### src/rtl/qspi_sram_responder_pkg.sv
// Shared constants and types for the QSPI SRAM responder: opcodes,
// phase lengths and the FSM state encoding.
package qspi_sram_responder_pkg;

    typedef enum logic [2:0] {
        IDLE,
        CMD,
        ADDR,
        DUMMY,
        READ,
        WRITE,
        IGNORE
    } state_e;

    localparam logic [7:0] OP_WRITE  = 8'h02;
    localparam logic [7:0] OP_READ   = 8'h03;
    localparam logic [7:0] OP_EQIO   = 8'h38;
    localparam logic [7:0] OP_RSTQIO = 8'hFF;

    localparam int ADDR_NIBBLES  = 6;
    localparam int DUMMY_NIBBLES = 2;

endpackage

### src/rtl/qspi_sram_responder_if.sv
// Serial SRAM bus between an initiator (master) and the responder (slave).
interface qspi_sram_responder_if;
    logic       sram_cs_n;
    logic       sram_sck;
    logic [3:0] sram_sio_i;
    logic [3:0] sram_sio_o;
    logic       sram_sio_oe;

    modport master (
        output sram_cs_n,
        output sram_sck,
        output sram_sio_i,
        input  sram_sio_o,
        input  sram_sio_oe
    );

    modport slave (
        input  sram_cs_n,
        input  sram_sck,
        input  sram_sio_i,
        output sram_sio_o,
        output sram_sio_oe
    );
endinterface

### src/rtl/qspi_sram_responder_sync_edge.sv
// Two-flop synchronizer with a third history flop for rise/fall detection
// on the synchronized value. IDLE_VAL is the level loaded during reset.
module sync_edge_detect #(
    parameter logic IDLE_VAL = 1'b0
) (
    input  logic clk,
    input  logic reset_n,
    input  logic async_in,
    output logic sync_out,
    output logic rise,
    output logic fall
);

    logic [2:0] pipe_reg;

    always_ff @(posedge clk or negedge reset_n) begin
        if (!reset_n) begin
            pipe_reg <= {3{IDLE_VAL}};
        end else begin
            pipe_reg <= {pipe_reg[1:0], async_in};
        end
    end

    assign sync_out = pipe_reg[1];
    assign rise     = pipe_reg[1] & ~pipe_reg[2];
    assign fall     = ~pipe_reg[1] & pipe_reg[2];

endmodule

### src/rtl/qspi_sram_responder.sv
// SPI/SQI serial SRAM model: oversamples the initiator's bus with clk,
// supports EQIO/RSTQIO mode switching and quad sequential read/write.
module qspi_sram_responder
    import qspi_sram_responder_pkg::*;
#(
    parameter int MEM_ADDR_WIDTH = 8,
    parameter bit RESET_QUAD     = 1'b0
) (
    input  logic                  clk,
    input  logic                  reset_n,
    qspi_sram_responder_if.slave  sram,
    output logic                  quad_mode
);

    logic       cs_sync, cs_rise, cs_fall;
    logic       sck_sync, sck_rise, sck_fall;
    logic [3:0] sio_sync;

    sync_edge_detect #(.IDLE_VAL(1'b1)) u_cs_sync (
        .clk      (clk),
        .reset_n  (reset_n),
        .async_in (sram.sram_cs_n),
        .sync_out (cs_sync),
        .rise     (cs_rise),
        .fall     (cs_fall)
    );

    sync_edge_detect #(.IDLE_VAL(1'b0)) u_sck_sync (
        .clk      (clk),
        .reset_n  (reset_n),
        .async_in (sram.sram_sck),
        .sync_out (sck_sync),
        .rise     (sck_rise),
        .fall     (sck_fall)
    );

    // Same two-stage latency as SCK so data is aligned with the detected rise.
    genvar gi;
    generate
        for (gi = 0; gi < 4; gi++) begin : g_sio_sync
            logic meta_reg;
            logic stage_reg;
            always_ff @(posedge clk or negedge reset_n) begin
                if (!reset_n) begin
                    meta_reg  <= 1'b0;
                    stage_reg <= 1'b0;
                end else begin
                    meta_reg  <= sram.sram_sio_i[gi];
                    stage_reg <= meta_reg;
                end
            end
            assign sio_sync[gi] = stage_reg;
        end
    endgenerate

    state_e                    state_reg, state_next;
    logic [2:0]                cnt_reg, cnt_next;
    logic [7:0]                cmd_reg, cmd_next;
    logic [MEM_ADDR_WIDTH-1:0] addr_reg, addr_next;
    logic [3:0]                hi_reg, hi_next;
    logic                      phase_reg, phase_next;
    logic                      is_write_reg, is_write_next;
    logic [3:0]                sio_o_reg, sio_o_next;
    logic                      oe_reg, oe_next;
    logic                      quad_reg, quad_next;
    logic                      pend_set_reg, pend_set_next;
    logic                      pend_clr_reg, pend_clr_next;
    logic [1:0]                settle_reg, settle_next;
    logic                      armed_reg, armed_next;

    logic [7:0]                mem [0:(2**MEM_ADDR_WIDTH)-1];
    logic [7:0]                rd_data_reg;
    logic                      mem_we;
    logic [7:0]                mem_wdata;

    logic [7:0]                cmd_spi, cmd_quad;
    logic [MEM_ADDR_WIDTH+3:0] addr_shift;
    logic [MEM_ADDR_WIDTH-1:0] addr_inc;

    assign cmd_spi    = {cmd_reg[6:0], sio_sync[0]};
    assign cmd_quad   = {cmd_reg[3:0], sio_sync};
    assign addr_shift = {addr_reg, sio_sync};
    assign addr_inc   = addr_reg + MEM_ADDR_WIDTH'(1);

    always_ff @(posedge clk or negedge reset_n) begin
        if (!reset_n) begin
            state_reg    <= IDLE;
            cnt_reg      <= '0;
            cmd_reg      <= '0;
            addr_reg     <= '0;
            hi_reg       <= '0;
            phase_reg    <= 1'b0;
            is_write_reg <= 1'b0;
            sio_o_reg    <= 4'b0000;
            oe_reg       <= 1'b0;
            quad_reg     <= RESET_QUAD;
            pend_set_reg <= 1'b0;
            pend_clr_reg <= 1'b0;
            settle_reg   <= '0;
            armed_reg    <= 1'b0;
        end else begin
            state_reg    <= state_next;
            cnt_reg      <= cnt_next;
            cmd_reg      <= cmd_next;
            addr_reg     <= addr_next;
            hi_reg       <= hi_next;
            phase_reg    <= phase_next;
            is_write_reg <= is_write_next;
            sio_o_reg    <= sio_o_next;
            oe_reg       <= oe_next;
            quad_reg     <= quad_next;
            pend_set_reg <= pend_set_next;
            pend_clr_reg <= pend_clr_next;
            settle_reg   <= settle_next;
            armed_reg    <= armed_next;
        end
    end

    always_comb begin
        state_next    = state_reg;
        cnt_next      = cnt_reg;
        cmd_next      = cmd_reg;
        addr_next     = addr_reg;
        hi_next       = hi_reg;
        phase_next    = phase_reg;
        is_write_next = is_write_reg;
        sio_o_next    = sio_o_reg;
        oe_next       = (state_reg == READ) ? oe_reg : 1'b0;
        quad_next     = quad_reg;
        pend_set_next = pend_set_reg;
        pend_clr_next = pend_clr_reg;
        mem_we        = 1'b0;
        mem_wdata     = {hi_reg, sio_sync};

        // The synchronizer holds its reset level for a few clocks, so a CS
        // fall is only trusted once CS has genuinely been seen high.
        settle_next = (settle_reg == 2'd3) ? settle_reg : settle_reg + 2'd1;
        armed_next  = armed_reg | ((settle_reg == 2'd3) & cs_sync);

        if (cs_sync) begin
            state_next    = IDLE;
            cnt_next      = '0;
            phase_next    = 1'b0;
            oe_next       = 1'b0;
            pend_set_next = 1'b0;
            pend_clr_next = 1'b0;
            if (cs_rise && pend_set_reg) begin
                quad_next = 1'b1;
            end else if (cs_rise && pend_clr_reg) begin
                quad_next = 1'b0;
            end
        end else begin
            unique case (state_reg)
                IDLE: begin
                    if (cs_fall && armed_reg && !sck_sync) begin
                        state_next = CMD;
                        cnt_next   = '0;
                        cmd_next   = '0;
                    end
                end
                CMD: begin
                    if (sck_rise && !quad_reg) begin
                        cmd_next = cmd_spi;
                        cnt_next = cnt_reg + 3'd1;
                        if (cnt_reg == 3'd7) begin
                            state_next    = IGNORE;
                            pend_set_next = (cmd_spi == OP_EQIO);
                        end
                    end else if (sck_rise) begin
                        cmd_next = cmd_quad;
                        cnt_next = cnt_reg + 3'd1;
                        if (cnt_reg == 3'd1) begin
                            cnt_next = '0;
                            case (cmd_quad)
                                OP_READ: begin
                                    state_next    = ADDR;
                                    is_write_next = 1'b0;
                                end
                                OP_WRITE: begin
                                    state_next    = ADDR;
                                    is_write_next = 1'b1;
                                end
                                OP_RSTQIO: begin
                                    state_next    = IGNORE;
                                    pend_clr_next = 1'b1;
                                end
                                default: state_next = IGNORE;
                            endcase
                        end
                    end
                end
                ADDR: begin
                    if (sck_rise) begin
                        addr_next = addr_shift[MEM_ADDR_WIDTH-1:0];
                        cnt_next  = cnt_reg + 3'd1;
                        if (cnt_reg == 3'(ADDR_NIBBLES - 1)) begin
                            cnt_next   = '0;
                            phase_next = 1'b0;
                            state_next = is_write_reg ? WRITE : DUMMY;
                        end
                    end
                end
                DUMMY: begin
                    if (sck_rise) begin
                        cnt_next = cnt_reg + 3'd1;
                        if (cnt_reg == 3'(DUMMY_NIBBLES - 1)) begin
                            cnt_next   = '0;
                            phase_next = 1'b0;
                            state_next = READ;
                        end
                    end
                end
                READ: begin
                    // rd_data_reg tracks addr_reg; it has settled long before the next fall.
                    if (sck_fall) begin
                        oe_next    = 1'b1;
                        sio_o_next = phase_reg ? rd_data_reg[3:0] : rd_data_reg[7:4];
                        phase_next = ~phase_reg;
                        if (phase_reg) begin
                            addr_next = addr_inc;
                        end
                    end
                end
                WRITE: begin
                    if (sck_rise && !phase_reg) begin
                        hi_next    = sio_sync;
                        phase_next = 1'b1;
                    end else if (sck_rise) begin
                        mem_we     = 1'b1;
                        addr_next  = addr_inc;
                        phase_next = 1'b0;
                    end
                end
                IGNORE: ;
                default: state_next = IDLE;
            endcase
        end
    end

    // Array storage is never reset so it can map onto block RAM.
    always_ff @(posedge clk) begin
        if (mem_we) begin
            mem[addr_reg] <= mem_wdata;
        end
        rd_data_reg <= mem[addr_reg];
    end

    assign sram.sram_sio_o  = sio_o_reg;
    assign sram.sram_sio_oe = oe_reg;
    assign quad_mode        = quad_reg;

endmodule
### src/flat_wrapper.sv
// flat-port wrapper written by rule: the top's interface ports become plain ports
module qspi_sram_responder_flat import qspi_sram_responder_pkg::*;
#(
    parameter int MEM_ADDR_WIDTH = 8,
    parameter bit RESET_QUAD     = 1'b0
)
  (clk, reset_n, quad_mode, sram_sram_cs_n, sram_sram_sck, sram_sram_sio_i, sram_sram_sio_o, sram_sram_sio_oe);
  qspi_sram_responder_if sram_i ();
  input  logic clk;
  input  logic reset_n;
  output logic quad_mode;
  input wire logic [$bits(sram_i.sram_cs_n)-1:0] sram_sram_cs_n;
  input wire logic [$bits(sram_i.sram_sck)-1:0] sram_sram_sck;
  input wire logic [$bits(sram_i.sram_sio_i)-1:0] sram_sram_sio_i;
  output wire logic [$bits(sram_i.sram_sio_o)-1:0] sram_sram_sio_o;
  output wire logic [$bits(sram_i.sram_sio_oe)-1:0] sram_sram_sio_oe;
  assign sram_i.sram_cs_n = sram_sram_cs_n;
  assign sram_i.sram_sck = sram_sram_sck;
  assign sram_i.sram_sio_i = sram_sram_sio_i;
  assign sram_sram_sio_o = sram_i.sram_sio_o;
  assign sram_sram_sio_oe = sram_i.sram_sio_oe;
  qspi_sram_responder #(.MEM_ADDR_WIDTH(MEM_ADDR_WIDTH), .RESET_QUAD(RESET_QUAD)) u_core (.clk(clk), .reset_n(reset_n), .sram(sram_i), .quad_mode(quad_mode));
endmodule
### config.mk
export PLATFORM = ihp-sg13g2
export DESIGN_NAME = qspi_sram_responder_flat
export DESIGN_NICKNAME = d
export VERILOG_FILES = /design/src/rtl/qspi_sram_responder_pkg.sv /design/src/rtl/qspi_sram_responder_if.sv /design/src/rtl/qspi_sram_responder_sync_edge.sv /design/src/rtl/qspi_sram_responder.sv /design/src/flat_wrapper.sv
export SDC_FILE = /design/constraint.sdc
export NUM_CORES = 2
export LEC_CHECK = 0
export ABC_AREA = 1
export BUFFER_PORTS_ARGS = -buffer_cell sg13g2_buf_2
export CORE_ASPECT_RATIO = 1.25
export CORE_MARGIN = 20
export CORE_UTILIZATION = 56
export CTS_CLUSTER_DIAMETER = 150
export DETAILED_ROUTE_END_ITERATION = 8
export PLACE_DENSITY_LB_ADDON = 0.25
export REMOVE_ABC_BUFFERS = 1
export SLEW_MARGIN = 20
export SYNTH_ARGS = -nofsm -noshare
export SYNTH_HDL_FRONTEND = slang
export SYNTH_SLANG_ARGS = --single-unit
export TNS_END_PERCENT = 10
### constraint.sdc
create_clock -name clk -period 1.6 [get_ports clk]
set_clock_uncertainty 0.05 [all_clocks]
set_input_delay 0.08 -clock clk [delete_from_list [all_inputs] [get_ports clk]]
set_output_delay 0.08 -clock clk [all_outputs]
set_load 0.005 [all_outputs]
==> results_dict.tcl <==
set metrics [dict create \
    outcome "finished with violations" \
    violations "max-fanout violations, negative setup slack" \
    io_buffer_count 13 \
    power_switching_mw 34.4 \
    cts_tree "built" \
    drv_fanout 3 \
    viasPerCell 5.96 \
    r2r-start "u_core.addr_reg[0]" \
    grt_max_degree 17 \
    die_h_um 690 \
    final_layout_size_suffix_gt1_share_pct 13.5 \
    placedCellCount 15300 \
    syn_inst 12200 \
    slowest_delay_ns 0.23 \
    multi_input_area_sq_um 69800 \
    insertion_delay_ns 0.46 \
    core_area_sq_um 336000 \
    fp.dieW_um 560 \
    worstSetupPathType "flip-flop to flip-flop" \
    syn_area_per_cell_sq_um 15.5 \
    hpwl_um 349000 \
    rows 171 \
    worst_ir_drop_vdd_mv 27.2 \
    synth_cell_types 29 \
    drc_errors 0 \
    cp.arrival_ns 2.25 \
    stdcell_area_sq_um 235000 \
    hold_end "u_core.g_sio_sync[3].stage_reg" \
    setup_tns_ns -194.53 \
    grt_antenna_before_repair 3 \
    grt_pass1_vias 89300 \
    final.period_utilization_pct 123 \
    layout_min_cycle_time_ns 1.97 \
    fin_cells 15700 \
    grt_setup_unrepaired "yes" \
    start_kind "flip-flop" \
    finalPower_mw 151 \
    num_vias 93800 \
    cp_data_required_time_ns 1.88 \
    final_cell_mix "nand2_1, o21ai_1, dfrbpq_1, tiehi, nor2_1" \
    ys_ff_latch 2108 \
    preCtsSetupSlack_ns -1.11 \
    crit_slowest_cell "dfrbpq_2" \
    max_freq_ghz 0.508 \
    r2r_slack_ns -0.37 \
    ant_nets 0 \
    num_tap_cells 0 \
    max_cap_violations 0 \
    power.internal_mw 116 \
    final_common_cell "nand2_1" \
    cts.path.max_buffers 4 \
    worst_slack_ns -0.370 \
    worstHoldStart "u_core.g_sio_sync[3].meta_reg" \
    largest_reg_flops 2048 \
    ios 14 \
    ys_warn_count 1 \
    hold_violations 0 \
    start_util_pct 56.4 \
    comb_power_share_pct 18.4 \
    routed_wl_um 458000 \
    grt_usage_pct 14.9 \
    grt_pass1_wl_um 676000 \
    hold_depth 0 \
    p_leak_nw 7920 \
    num-fill-cells 15500 \
    wl_per_cell_um 29.2 \
    htreeDepth 6 \
    p_per_area_nw_per_um2 640 \
    nNetsFinal 15700 \
    area.growth.synth_to_final_pct 24.1 \
    worstHoldPathType "flip-flop to flip-flop" \
    r2r-end "u_core.rd_data_reg[2]" \
    netlist_area_sq_um 190000 \
    final_core_util_pct 70.0 \
    numCtsBuffers 346 \
    p_clk_share_pct 33.8 \
    regArea_sq_um 103000 \
    grt-ovfl-total 0 \
    swShare_pct 22.9 \
    cts.sinks 2108 \
    worstMarginPinSlew_ns 0.727 \
    drt_pre_antenna_iters 7 \
    whs_ns 0.143 \
    gp_congestion 0.500 \
    cp_max_fo 7 \
    cts_root_buf "buf_16" \
    drt_iter0_drc 6906 \
    fp.dieArea_sq_um 387000 \
    setup_violations 2008 \
    seq_area_frac_synth_pct 54.5 \
    drv_slew 0 \
    relSlewSlack_pct 71.0 \
    p_seq_share_pct 47.9 \
    reg2reg_depth 18 \
    cp-end-kind "flip-flop" \
    clkTransAtPathRegs_ns 0.03 \
    placed_cell_area_sq_um 215000 \
    crit_chain "buf_8, nor2_2, buf_8, buf_1, buf_8, buf_8, buf_2, nand2_1, o21ai_1, nor2_2, nor2_1, nor2_1, a21oi_2, nor2_1, buf_4, nand2_2, nor2_1, nand3_1" \
]
==> timing repair <==
item,CTS,global route
endpoints found under the hold margin,22,0
setup endpoints to repair,2050,2073
gates resized for setup,314,159
setup buffers,28,13
hold buffers,13,0
pin swaps,59,59
==> synthesized netlist by cell type, drive strengths merged <==
| master | number | area, sq um |
|---|---|---|
| a22oi | 172 | 1870 |
| nor2 | 1252 | 9160 |
| inv | 316 | 1750 |
| buf | 1176 | 15800 |
| mux2 | 10 | 181 |
| nand4 | 6 | 65.3 |
| nor4 | 2 | 21.8 |
| nand2 | 4469 | 32600 |
| nand3 | 223 | 2020 |
| tiehi | 1 | 7.26 |
| a221oi | 2 | 29.0 |
| dfrbpq | 2108 | 103000 |
| o21ai | 2320 | 21000 |
| nor2b | 17 | 161 |
| nor3 | 9 | 88.9 |
| a21oi | 146 | 1320 |
| nand3b | 1 | 12.7 |
| nand2b | 7 | 63.5 |
| a21o | 4 | 50.8 |
==> power groups by stage <==
stage / clock (mW) / sequential (mW) / combinational, mW
finish: 50.8 / 72.0 / 27.6
global route: 52.6 / 72.0 / 29.3
CTS: 50.7 / 72.0 / 27.0
detailed placement: 0 / 72.6 / 25.5
global placement: 0 / 72.6 / 25.3
floorplan: 0 / 72.9 / 4.13
==> cell type report <==
| cell class | instances | share of cell area, % |
|---|---|---|
| Antenna cell | 2 | 0.00463 |
| Sequential cell | 2108 | 43.9 |
| Tie cell | 2056 | 6.34 |
| Clock inverter | 1 | 0.00463 |
| Inverter | 316 | 0.754 |
| Clock buffer | 375 | 7.22 |
| Multi-Input combinational cell | 8640 | 29.7 |
| Timing Repair Buffer | 2226 | 12.1 |
==> how the worst max path moves through the flow <==
stage	endpoint	cells past startpoint	slack, ns	startpoint
floorplan	u_core.mem[104][1]	6	-12.64	u_core.addr_reg[1]
global placement	u_core.rd_data_reg[0]	17	-0.85	u_core.addr_reg[0]
detailed placement	u_core.rd_data_reg[0]	20	-1.11	u_core.addr_reg[1]
CTS	u_core.rd_data_reg[0]	20	-0.38	u_core.addr_reg[1]
global route	u_core.rd_data_reg[0]	18	-0.50	u_core.addr_reg[1]
finish	u_core.rd_data_reg[2]	18	-0.37	u_core.addr_reg[0]
==> logic make-up (layout without fill, tap and decap cells) <==
family | after synthesis | in the layout | share of synthesized area (%)
multiplexers | 10 | 10 | 0.0957
buffers and inverters | 1492 | 2918 | 9.28
flip-flops | 2108 | 2108 | 54.5
AND/OR/NAND/NOR | 5986 | 5986 | 23.3
AO/OA/AOI/OAI | 2644 | 2644 | 12.8
other | 1 | 2058 | 0.00383
==> layer usage <==
metal / wire length (um) / share of wire (%) / track usage [%] / up-vias
Metal1: - / - / - / 45800
Metal2: 229000 / 50 / 37.4 / 43600
Metal3: 190000 / 41 / 22.3 / 4270
Metal4: 39100 / 8.5 / 1.27 / 44
Metal5: 296 / 0.065 / 0.00698 / -
==> critical path, delay by kind of cell (launching register included) <==
family,cells,cell delay (ns)
AND/OR/NAND/NOR,9,0.69
AO/OA/AOI/OAI,2,0.20
buffers and inverters,7,0.71
flip-flops,1,0.23
No activity file was read; power rests on OpenSTA's default activity.
